--- src/rtl/al_bcd_time_counter.sv ---
// rtl/al_bcd_time_counter.sv - BCD time-of-day counter with 12/24h display, validated load and set-mode steps
module al_bcd_time_counter #(
   parameter bit          WITH_SECONDS = 1'b1,
   parameter logic [23:0] RESET_TIME   = 24'h120000
) (
   input  logic        clk,
   input  logic        reset,
   input  logic        tick,
   input  logic        mode_12h,
   input  logic [23:0] time_in,
   input  logic        load_new_time,
   input  logic        inc_hour,
   input  logic        inc_min,
   output logic [23:0] current_time_out,
   output logic        pm,
   output logic        load_error,
   output logic        day_wrap
);

   localparam logic [23:0] RESET_STATE = WITH_SECONDS ? RESET_TIME : {RESET_TIME[23:8], 8'h00};

   logic [3:0] hh_t_q, hh_u_q, mm_t_q, mm_u_q, ss_t_q, ss_u_q;
   logic [3:0] hh_t_d, hh_u_d, mm_t_d, mm_u_d, ss_t_d, ss_u_d;
   logic       load_error_q, load_error_d;
   logic       day_wrap_q, day_wrap_d;

   logic       load_valid;
   logic       carry_min;
   logic [7:0] hh_next;
   logic [8:0] mm_next, ss_next;
   logic [4:0] hour_bin, hour_12;
   logic [7:0] hh_disp;

   // Hour step with 23 -> 00 wrap.
   function automatic logic [7:0] hour_plus1(input logic [3:0] t, input logic [3:0] u);
      if (t == 4'd2 && u == 4'd3) return 8'h00;
      else if (u == 4'd9)         return {t + 4'd1, 4'd0};
      else                        return {t, u + 4'd1};
   endfunction

   // Modulo-60 step; MSB flags the 59 -> 00 roll.
   function automatic logic [8:0] sixty_plus1(input logic [3:0] t, input logic [3:0] u);
      if (u == 4'd9) begin
         if (t == 4'd5) return 9'h100;
         else           return {1'b0, t + 4'd1, 4'd0};
      end else begin
         return {1'b0, t, u + 4'd1};
      end
   endfunction

   assign hh_next = hour_plus1(hh_t_q, hh_u_q);
   assign mm_next = sixty_plus1(mm_t_q, mm_u_q);
   assign ss_next = sixty_plus1(ss_t_q, ss_u_q);

   assign load_valid = (time_in[23:20] <= 4'd2) && (time_in[19:16] <= 4'd9) &&
                       (time_in[23:16] <= 8'h23) &&
                       (time_in[15:12] <= 4'd5) && (time_in[11:8] <= 4'd9) &&
                       (!WITH_SECONDS || ((time_in[7:4] <= 4'd5) && (time_in[3:0] <= 4'd9)));

   always_comb begin
      hh_t_d       = hh_t_q;
      hh_u_d       = hh_u_q;
      mm_t_d       = mm_t_q;
      mm_u_d       = mm_u_q;
      ss_t_d       = ss_t_q;
      ss_u_d       = ss_u_q;
      load_error_d = 1'b0;
      day_wrap_d   = 1'b0;
      carry_min    = 1'b0;
      if (load_new_time) begin
         if (load_valid) begin
            {hh_t_d, hh_u_d, mm_t_d, mm_u_d} = time_in[23:8];
            {ss_t_d, ss_u_d} = WITH_SECONDS ? time_in[7:0] : 8'h00;
         end else begin
            load_error_d = 1'b1;
         end
      end else if (inc_hour || inc_min) begin
         if (inc_min)  {mm_t_d, mm_u_d} = mm_next[7:0];
         if (inc_hour) {hh_t_d, hh_u_d} = hh_next;
      end else if (tick) begin
         // Without seconds the tick enters directly at the minutes digit.
         if (WITH_SECONDS) begin
            {ss_t_d, ss_u_d} = ss_next[7:0];
            carry_min = ss_next[8];
         end else begin
            carry_min = 1'b1;
         end
         if (carry_min) begin
            {mm_t_d, mm_u_d} = mm_next[7:0];
            if (mm_next[8]) begin
               {hh_t_d, hh_u_d} = hh_next;
               day_wrap_d = (hh_next == 8'h00);
            end
         end
      end
   end

   always_ff @(posedge clk or negedge reset) begin
      if (!reset) begin
         {hh_t_q, hh_u_q, mm_t_q, mm_u_q, ss_t_q, ss_u_q} <= RESET_STATE;
         load_error_q <= 1'b0;
         day_wrap_q   <= 1'b0;
      end else begin
         {hh_t_q, hh_u_q, mm_t_q, mm_u_q, ss_t_q, ss_u_q} <=
            {hh_t_d, hh_u_d, mm_t_d, mm_u_d, ss_t_d, ss_u_d};
         load_error_q <= load_error_d;
         day_wrap_q   <= day_wrap_d;
      end
   end

   always_comb begin
      hour_bin = {1'b0, hh_t_q} * 5'd10 + {1'b0, hh_u_q};
      if (hour_bin == 5'd0)       hour_12 = 5'd12;
      else if (hour_bin > 5'd12)  hour_12 = hour_bin - 5'd12;
      else                        hour_12 = hour_bin;
      if (!mode_12h)              hh_disp = {hh_t_q, hh_u_q};
      else if (hour_12 >= 5'd10)  hh_disp = {4'd1, 4'(hour_12 - 5'd10)};
      else                        hh_disp = {4'd0, hour_12[3:0]};
   end

   assign current_time_out = {hh_disp, mm_t_q, mm_u_q, ss_t_q, ss_u_q};
   assign pm               = (hour_bin >= 5'd12);
   assign load_error       = load_error_q;
   assign day_wrap         = day_wrap_q;

endmodule

--- config.mk ---
export PLATFORM = asap7
export DESIGN_NAME = al_bcd_time_counter
export DESIGN_NICKNAME = d
export VERILOG_FILES = /design/src/rtl/al_bcd_time_counter.sv
export SDC_FILE = /design/constraint.sdc
export NUM_CORES = 1
export LEC_CHECK = 0
export BUFFER_PORTS_ARGS = -buffer_cell BUFx3_ASAP7_75t_R
export CORE_ASPECT_RATIO = 1.1
export CORE_MARGIN = 1.2
export CORE_UTILIZATION = 45
export CORNER = BC
export CTS_CLUSTER_DIAMETER = 15
export DETAILED_ROUTE_END_ITERATION = 10
export PLACE_DENSITY = 0.71
export SLEW_MARGIN = 5
export SYNTH_ARGS = -nofsm -noshare
export SYNTH_HDL_FRONTEND = slang
export SYNTH_SLANG_ARGS = --single-unit
--- constraint.sdc ---
# times in ps, capacitances in fF
create_clock -name clk -period 470 [get_ports clk]
set_clock_uncertainty 5 [all_clocks]
set_input_delay 94 -clock clk [delete_from_list [all_inputs] [get_ports clk]]
set_output_delay 94 -clock clk [all_outputs]
set_load 2 [all_outputs]
Yosys cells after proc, flatten, opt, wreduce, memory -nomap -nowiden
Index checks and enable logic that the tools add are counted.
Word-level totals
  register bits: 26
  bits of input ports: 31
  output and inout port bits: 27
  logic and storage cells: 109
Cells by class
  add/sub/neg operators: 9
  $mul: 1
  order comparisons: 10
  equal/unequal tests: 11
  mux-type cells: 51
  reductions and logical operators: 19
Operators by type and width (count)
  $mux W4: 34
  $mux W9: 4
  $add A4 B1 Y4 const B: 6
  $mux W8: 3
  $mux W5: 3
  $eq A4 B4 Y1 const B: 3
  $le A4 B4 Y1 const B: 3
  $ge A5 B4 Y1 const B: 2
  $reduce_bool A3 Y1: 3
  $eq A4 B2 Y1 const B: 2
  $eq A4 B3 Y1 const B: 2
  $le A4 B3 Y1 const B: 2
  $le A8 B6 Y1 const B: 1
  $logic_not A8 Y1: 1
  $reduce_and A4 Y1: 2
  $logic_and A1 B1 Y1: 7
  $mux W1: 7
  $ne A3 B3 Y1 const B: 2
  $add A5 B4 Y5: 1
  $gt A5 B4 Y1 const B: 1
  $logic_not A5 Y1: 1
  $reduce_and A5 Y1: 1
  $sub A5 B4 Y5 const B: 1
  $le A4 B2 Y1 const B: 1
  other kinds (7): 8

Depth between registers and ports, before layout
Gate-level depths: netlist (run 1).
  depth in word-level cells: 9
  depth in mapped cells: 11
  mapped depth without buffers: 10

Worst setup path before layout (run 1)
Ideal clock, no wire load.
  path kind: flip-flop to output port
  from: register hh_t_q[0]
  to: output port current_time_out[18]
  arrival time: 277.2 ps
  required time: 371.0 ps
  slack: 93.8 ps
  cell stages (with the launch flop): 12
  buffers on the path: 1
  path through: DFFASRHQNx1 > BUFx2 > NOR2x1 > FAx1 > INVx1 > FAx1 > INVx1 > AND2x2 > XNOR2x2 > NOR2x1 > OR3x1 > OA21x2
On the way
  cells in the longest elaborated chain, start to end: 8
  elaborated cells between the ends (all ways): 11
  classes of those cells: 3 x add/sub; 1 x mul; 2 x order compare; 4 x mux; 1 x reduce/logical
RTL lines
  from (decl): line 22  | logic [3:0] hh_t_q, hh_u_q, mm_t_q, mm_u_q, ss_t_q, ss_u_q;
  from (signal assigned): line 104  | {hh_t_q, hh_u_q, mm_t_q, mm_u_q, ss_t_q, ss_u_q} <=
  $mul A4 B3 Y4 *: line 112  | hour_bin = {1'b0, hh_t_q} * 5'd10 + {1'b0, hh_u_q};
  $add A5 B4 Y5 *: line 112
  $sub A5 B4 Y5 / $gt A5 B4 Y1 (equally long branches): line 114  | else if (hour_bin > 5'd12) hour_12 = hour_bin - 5'd12;
  $mux W5: line 114
  $mux W5 *: line 113  | if (hour_bin == 5'd0) hour_12 = 5'd12;
  $sub A4 B4 Y4 / $ge A5 B4 Y1 (equally long branches): line 117  | else if (hour_12 >= 5'd10) hh_disp = {4'd1, 4'(hour_12 - 5'd10)};
  $mux W5 *: line 117
  $mux W8 *: line 116  | if (!mode_12h) hh_disp = {hh_t_q, hh_u_q};
  to (decl): line 14  | output logic [23:0] current_time_out,
Mark *: on every way between the ends. The rest lies on a longest branch, timed or not.

Final worst setup path (run 1)
  from: register hh_t_q[1]
  to: output port current_time_out[17]
On the way
  cells in the longest elaborated chain, start to end: 8
  elaborated cells between the ends (all ways): 11
  classes of those cells: 3 x add/sub; 1 x mul; 2 x order compare; 4 x mux; 1 x reduce/logical
RTL lines (line)
  $mul A4 B3 Y4 *: 112
  $add A5 B4 Y5 *: 112
  $sub A5 B4 Y5 / $gt A5 B4 Y1 (equally long branches): 114
  $mux W5: 114
  $mux W5 *: 113
  $ge A5 B4 Y1 / $sub A4 B4 Y4 (equally long branches): 117
  $mux W5 *: 117
  $mux W8 *: 116
Marked as above.

==> qor.log, run 1 <==
[timing] time the final worst path needs with I/O delays and setup 444.1 ps
[power] power density over the cells 10360 nW/µm²
[setup_path] number of buffer and inverter stages on the critical path 3
[synthesis] simple-gate portion of the synthesized area 24.95%
[timing] Final Worst Setup Slack 25.88 ps
[timing] Final setup violation count 0
[place] cell count after placement 405
[synthesis] netlist area before placement 33.55 µm²
[drt] top routing layer in use M5
[timing] Max Transition Viols Final 0
[outcome] run status finished clean
[setup_path] R2R setup slack 220 ps
[layout] fraction of layout cells with a size suffix above 1 36.86%
[setup_path] Worst setup EP type primary output
[clock_network] CTS tree built
[drt] Starting DRT DRC Count 69
[hold_path] number of instances on the worst hold path 1
[timing] maximum achievable frequency 2252 MHz
[drt] wire length on M3 382 µm
[clock_network] post-cts gate resize count 0
[clock_network] number of buffers between clock root and the deepest sink 2
[synthesis] total of flip-flops plus latches after synthesis 26
[clock_network] Worst-path clk slew 35 ps
[die] top-level I/O count 58
[layout] total number of nets in the final design 384
[drt] via total after detailed routing 2921
[synthesis] fraction of post-synthesis cell area in the top cell type by area 29.38%
[hold_path] worst min-delay path class flop to flop
[drt] M2 wire length 287 µm
[setup_path] number of cells on the worst reg-to-reg path 6
[setup_path] largest fanout on the critical path 7
[drt] routed length on M4 80 µm
[setup_path] Worst path max stage delay 67 ps
[global_route] wire length of the first global-routing pass 1263 µm
[clock_network] htree depth 1
[synthesis] average footprint of a synthesized cell 0.1229 µm²
[timing] slew at the pin closest to its max-slew limit 105.0 ps
[timing] Fin. Hold Viols 0
[layout] Layout area overhead 22.47%
[clock_network] insertion delay to the later sink of the worst-skew pair 39 ps
[synthesis] largest family of logic cells by synthesized area compound AO/OA/AOI/OAI gates
[global_route] maximum number of pins on one net before global-route repair 39
[drt] DRT antenna net count 0
[timing] final setup TNS 0 ps
[die] overall die area 121.8 µm²
[synthesis] Top FF cell, synth DFFASRHQNx1
[power] Static Leak 21.03 nW
[die] Die Span Y 11.46 µm
[setup_path] worst r2r dst hh_t_q[3]$_DFFE_PN0P_
[synthesis] adder-cell area share of the yosys netlist 1.217%
[die] Std-Cell Rows 32
[drt] number of iterations in the first detailed-routing pass 4
[synthesis] Cells after Synth 273
[timing] Tcrit/Tclk final 94.49%
[global_route] combined global-route utilization of all metal layers 7.733%
[setup_path] worst path required time 371 ps
[layout] final cell count without fillers 414
[job] number of max-cap violations 0
[global_route] via count of the first global-routing pass 2715
[timing] Max-Slew Margin vs Limit 67.18%
[synthesis] largest area contributor in the synthesized netlist DFFASRHQNx1
[synthesis] XOR/XNOR share of the synthesized area 2.868%
[layout] total inserted antenna cells 0
[drt] post-detailed-route via-to-cell ratio 7.056
[synthesis] cell with the most instances after synthesis AO21x1
[synthesis] cell types with the largest area share after synthesis DFFASRHQNx1, AO21x1, NOR2x1
[clock_network] CTS buffer count 3
[drt] total detailed-routing wirelength 780 µm
[drt] routed len/inst 1.884 µm
[hold_path] launch instance of the worst min-delay path ss_u_q[1]$_DFFE_PN0P_
[place] count of port buffers added during placement 57
[clock_network] clock sink count 26
[place] Worst Setup Slack post-DPL 54.90 ps
[layout] Fill cells 432
[die] initial cell density of the core 47.62%
[setup_path] cell with the biggest individual delay on the critical path DFFASRHQNx1
[clock_network] root buffer selected by CTS BUFx2
[setup_path] FF-to-FF Start mm_u_q[1]$_DFFE_PN0P_
[synthesis] post-synthesis async set-or-reset flop share 100.0%
[hold_path] end point of the most critical hold path ss_u_q[1]$_DFFE_PN0P_
[setup_path] series of cell instances along the critical path INVx1, FAx1, INVx1, FAx1, XOR2x2, AND3x1, OAI22x1, AO32x1, AO221x1, OA211x2, BUFx3
[synthesis] commonest cells in the netlist AO21x1, DFFASRHQNx1, INVx1
[die] floorplan core area 70.45 µm²
[setup_path] cell type group with the largest total delay on the critical path compound AO/OA/AOI/OAI gates
[place] Routability Congestion 0.5382
[synthesis] Seq/Total Area, Yosys 29.38%
[setup_path] kind of start point of the critical path flop
[drt] detailed-route DRC error count 0
[synthesis] Synth cell types 36
[place] post-DP HPWL 604.8 µm
[synthesis] synthesis warning total 1
[timing] setup repair after global routing missed its margin no
[synthesis] synthesized-area fraction occupied by ao, oa, aoi and oai cells 32.42%
[power] Worst IR Drop VDD 2016 µV
[setup_path] Worst Setup Path Type flop to primary output
[die] Die W 10.63 µm
[setup_path] CP Data Arrival Time 345 ps
[global_route] overflow left after global routing 0
[stage by stage]
stage                     hold WS [ps]  utilization, %  area (µm²)  power (mW)
after CTS                        46.60           57.70       40.65      0.4182
after detailed placement         46.36           57.28       40.36      0.3815
final                            47.26           58.32       41.09      0.4255
after global placement           46.31           57.28       40.36      0.3798
after global routing             47.80           58.32       41.09      0.4414
after floorplan                  43.54               -       34.64      0.3190
[per-layer routing]
layer  track usage [%]  up-vias
M7                   0        -
M6                   0        0
M5               2.060        0
M4               2.408       31
M3               15.49      194
M2               17.66     1594
M1                   -     1102
[report_power, final]
part           internal, mW  switching [mW]
registers            0.0902          0.0276
clock network        0.0101          0.0278
logic                 0.142           0.127
total                 0.243           0.183
[state kept, by name (all words and copies together) (netlist names)]
| name | flops |
|---|---|
| hh_t_q | 4 |
| hh_u_q | 4 |
| mm_t_q | 4 |
| mm_u_q | 4 |
| ss_t_q | 4 |
| ss_u_q | 4 |
| day_wrap | 1 |
| load_error | 1 |
[cells by family after synthesis]
logic type / Yosys count
adders and majority gates: 2
xor gates and xnor gates: 6
and+or+nand+nor: 91
AOI/OAI and AO/OA: 96
DFF: 26
other: 1
buffers and inverters: 51
[repair_timing]
action | 4_1_cts | 5_1_grt
setup buffers | 0 | 5
endpoints found under the setup margin | 0 | 2
hold endpoints to repair | 0 | 0
hold buffers | 0 | 0
[cell usage in the layout (no fill, tap or decap), types with 3 or more instances in the layout]
cell and instances:
OAI21x1 3, AO22x1 10, AO21x1 30, AND4x1 4, BUFx2 3, OR5x1 3, XNOR2x2 4, OA211x2 5
OAI22x1 3, INVx2 6, OA31x2 3, AND2x2 7, OR4x1 7, OA22x2 3, INVx3 3, OR2x2 8
NOR2x1 23, OA21x2 19, DFFASRHQNx1 26, AO221x1 4, AOI21x1 5, OR3x1 15, INVx1 26, BUFx3 64
NAND2x1 11, TIEHIx1 26, AND3x1 9, AO32x1 9
[worst max-delay path by stage]
stage | to | start | slack [ps] | depth (start not counted)
after global placement | current_time_out[18] | hh_u_q[1]$_DFFE_PN1P_ | 63 | 11
after floorplan | current_time_out[18] | hh_t_q[0]$_DFFE_PN1P_ | 94 | 11
after CTS | current_time_out[18] | hh_u_q[1]$_DFFE_PN1P_ | 8 | 11
after detailed placement | current_time_out[18] | hh_u_q[1]$_DFFE_PN1P_ | 55 | 11
final | current_time_out[17] | hh_t_q[1]$_DFFE_PN0P_ | 26 | 11
after global routing | current_time_out[17] | hh_t_q[1]$_DFFE_PN0P_ | 13 | 11
[final cells by class]
| type | count | area (µm²) | share of cell area, % |
|---|---|---|---|
| tap | 64 | 1.866 | 4.542 |
| tie | 26 | 1.137 | 2.768 |
| clock inverter | 1 | 0.07290 | 0.1774 |
| sequential | 26 | 9.856 | 23.99 |
| multi-input combinational | 195 | 20.62 | 50.18 |
| clock buffer | 3 | 0.2187 | 0.5323 |
| inverter | 35 | 1.720 | 4.187 |
| timing repair buffer | 64 | 5.599 | 13.63 |
Note: power is estimated with default switching activity, not from simulation.
==> run 2: changes to the inputs <==
- CORE_UTILIZATION: 45 -> 50
- PLACE_DENSITY: 0.71 -> 0.77
==> run 2 against run 1 <==
Against the previous run:
- sequential power about the same
- sequential share of layout area decreased by 0.076 points
- via count increased by 0.34%
- total power increased by 1.6%
- hold slack got worse by 0.84 ps
- critical path type unchanged
==> qor.log, run 2 (synthesized netlist as in run 1, its figures left out) <==
[hold_path] launch instance of the worst min-delay path ss_u_q[1]$_DFFE_PN0P_
[timing] Hold WS 46.42 ps [-0.8407 ps]
[drt] routed length on M4 76 µm [-5.0%]
[layout] Layout area overhead 22.86%
[timing] time the final worst path needs with I/O delays and setup 445.5 ps [+1.382 ps]
[global_route] via count of the first global-routing pass 2655 [-2.2%]
[timing] Fin. Hold Viols 0 [unchanged]
[clock_network] Worst-path clk slew 32 ps [-2 ps]
[clock_network] clock sink count 26 [unchanged]
[clock_network] htree depth 1 [unchanged]
[layout] Fill cells 388 [-10%]
[clock_network] insertion delay to the later sink of the worst-skew pair 38 ps [about the same]
[layout] total inserted antenna cells 0 [unchanged]
[drt] wire length on M3 367 µm [-3.9%]
[drt] number of iterations in the first detailed-routing pass 4 [unchanged]
[layout] total number of nets in the final design 385 [+0.26%]
[die] floorplan core area 64.63 µm² [-8.3%]
[timing] Tcrit/Tclk final 94.79% [+0.29 points]
[setup_path] FF-to-FF Start ss_u_q[1]$_DFFE_PN0P_
[layout] fraction of layout cells with a size suffix above 1 37.04% [+0.18 points]
[layout] finished layout cell area 41.22 µm² [+0.32%]
[die] Die W 10.21 µm [-4.0%]
[setup_path] largest fanout on the critical path 7 [unchanged]
[drt] M2 wire length 273 µm [-4.9%]
[timing] Max-Slew Margin vs Limit 67.91% [+0.73 points]
[clock_network] root buffer selected by CTS BUFx2
[power] Overall Power 0.4322 mW [+1.6%]
[drt] total detailed-routing wirelength 754 µm [-3.3%]
[setup_path] Worst setup EP type primary output
[power] power density over the cells 10490 nW/µm² [+1.2%]
[layout] most common library cell in the layout ignoring fill and taps BUFx3
[setup_path] worst r2r dst hh_t_q[3]$_DFFE_PN0P_
[drt] Starting DRT DRC Count 69 [unchanged]
[global_route] combined global-route utilization of all metal layers 8.251% [+0.52 points]
[timing] slew at the pin closest to its max-slew limit 102.7 ps [-2.339 ps]
[timing] setup repair after global routing missed its margin no
[setup_path] worst path required time 371 ps [about the same]
[clock_network] CTS buffer count 3 [unchanged]
[die] Die Span Y 10.99 µm [-4.1%]
[job] number of max-cap violations 0 [unchanged]
[layout] highest-count cells in the layout ignoring fill and taps BUFx3, AO21x1, INVx1, DFFASRHQNx1, TIEHIx1
[timing] Max Transition Viols Final 0 [unchanged]
[global_route] overflow left after global routing 0 [unchanged]
[timing] final setup TNS 0 ps [unchanged]
[clock_network] CTS tree built
[power] Static Leak 21.21 nW [+0.85%]
[outcome] run status finished clean
[setup_path] CP Data Arrival Time 347 ps [about the same]
[drt] DRT antenna net count 0 [unchanged]
[setup_path] kind of start point of the critical path flop
[setup_path] R2R setup slack 222 ps [+2 ps]
[drt] detailed-route DRC error count 0 [unchanged]
[drt] routed len/inst 1.826 µm [-3.1%]
[hold_path] worst min-delay path class flop to flop
[place] placed inst area 40.39 µm² [about the same]
[global_route] maximum number of pins on one net before global-route repair 39 [unchanged]
[hold_path] number of instances on the worst hold path 1 [unchanged]
[die] overall die area 112.2 µm² [-7.9%]
[place] post-DP HPWL 577.7 µm [-4.5%]
[die] top-level I/O count 58 [unchanged]
[place] Routability Congestion 0.5247 [-2.5%]
[setup_path] Worst Setup Path Type flop to primary output
[timing] Final setup violation count 0 [unchanged]
[timing] maximum achievable frequency 2245 MHz [-0.31%]
[drt] post-detailed-route via-to-cell ratio 7.097 [+0.59%]
[die] Std-Cell Rows 31 [-3.1%]
[hold_path] end point of the most critical hold path ss_u_q[1]$_DFFE_PN0P_
[place] count of port buffers added during placement 57 [unchanged]
[global_route] wire length of the first global-routing pass 1212 µm [-4.0%]
[power] Worst IR Drop VDD 2133 µV [+5.8%]
[setup_path] number of cells on the worst reg-to-reg path 6 [unchanged]
[die] initial cell density of the core 51.91% [+4.3 points]
[drt] via total after detailed routing 2931 [+0.34%]
[clock_network] number of buffers between clock root and the deepest sink 2 [unchanged]
run 2: cell count changes in the layout (fill, tap and decap cells not counted):
cell   delta
BUFx8     +1
BUFx3     +1
INVx3     -1
run 2: repair_timing:
action                                  CTS  global route
setup buffers                             0             5
hold buffers                              0             0
endpoints found under the setup margin    0             2
resized for setup                         0             0
run 2: routing by layer:
metal	vias up	track usage [%]	share of wire, %
M7	-	0	0
M6	0	0	0
M5	0	3.087	4.8
M4	33	2.519	10
M3	183	15.89	49
M2	1611	18.91	36
M1	1104	-	-
run 2: how the worst max path moves through the flow:
| stage | startpoint | endpoint | slack [ps] |
|---|---|---|---|
| 3_5_place_dp | hh_u_q[1]$_DFFE_PN1P_ | current_time_out[18] | 58 |
| 4_1_cts | hh_u_q[1]$_DFFE_PN1P_ | current_time_out[18] | 11 |
| 6_report | hh_t_q[1]$_DFFE_PN0P_ | current_time_out[17] | 24 |
| 5_1_grt | hh_t_q[1]$_DFFE_PN0P_ | current_time_out[17] | 12 |
| 3_3_place_gp | hh_u_q[1]$_DFFE_PN1P_ | current_time_out[18] | 63 |
| 2_1_floorplan | hh_t_q[0]$_DFFE_PN1P_ | current_time_out[18] | 94 |
run 2: power breakdown:
group	internal (mW)	switching [mW]
Combinational	0.143	0.129
Clock	0.0184	0.0259
Sequential	0.0902	0.0256
run 2: worst max-delay path, stage by stage (launching register included):
cell,delay (ps)
DFFASRHQNx1,67
INVx1,21
FAx1,19
INVx1,14
FAx1,21
XOR2x2,35
AND3x1,24
OAI22x1,11
AO32x1,31
AO221x1,24
OA211x2,25
BUFx3,14
run 2: area by class of cell:
type | instances | area (µm²) | share of cell area (%)
repair buffers | 65 | 5.686 | 13.80
tie cells | 26 | 1.137 | 2.759
inverters | 35 | 1.720 | 4.174
well taps | 62 | 1.808 | 4.386
flip-flops and latches | 26 | 9.856 | 23.91
clock buffers | 4 | 0.3937 | 0.9551
multi-input cells | 195 | 20.62 | 50.02
run 2: through the flow:
| step | std cells | utilization [%] | worst slack [ps] |
|---|---|---|---|
| floorplan | 298 | - | 93.81 |
| global placement | 404 | 62.49 | 63.02 |
| detailed placement | 404 | 62.49 | 57.91 |
| CTS | 408 | 63.10 | 11.47 |
| global route | 413 | 63.77 | 12.00 |
| finish | 413 | 63.77 | 24.49 |
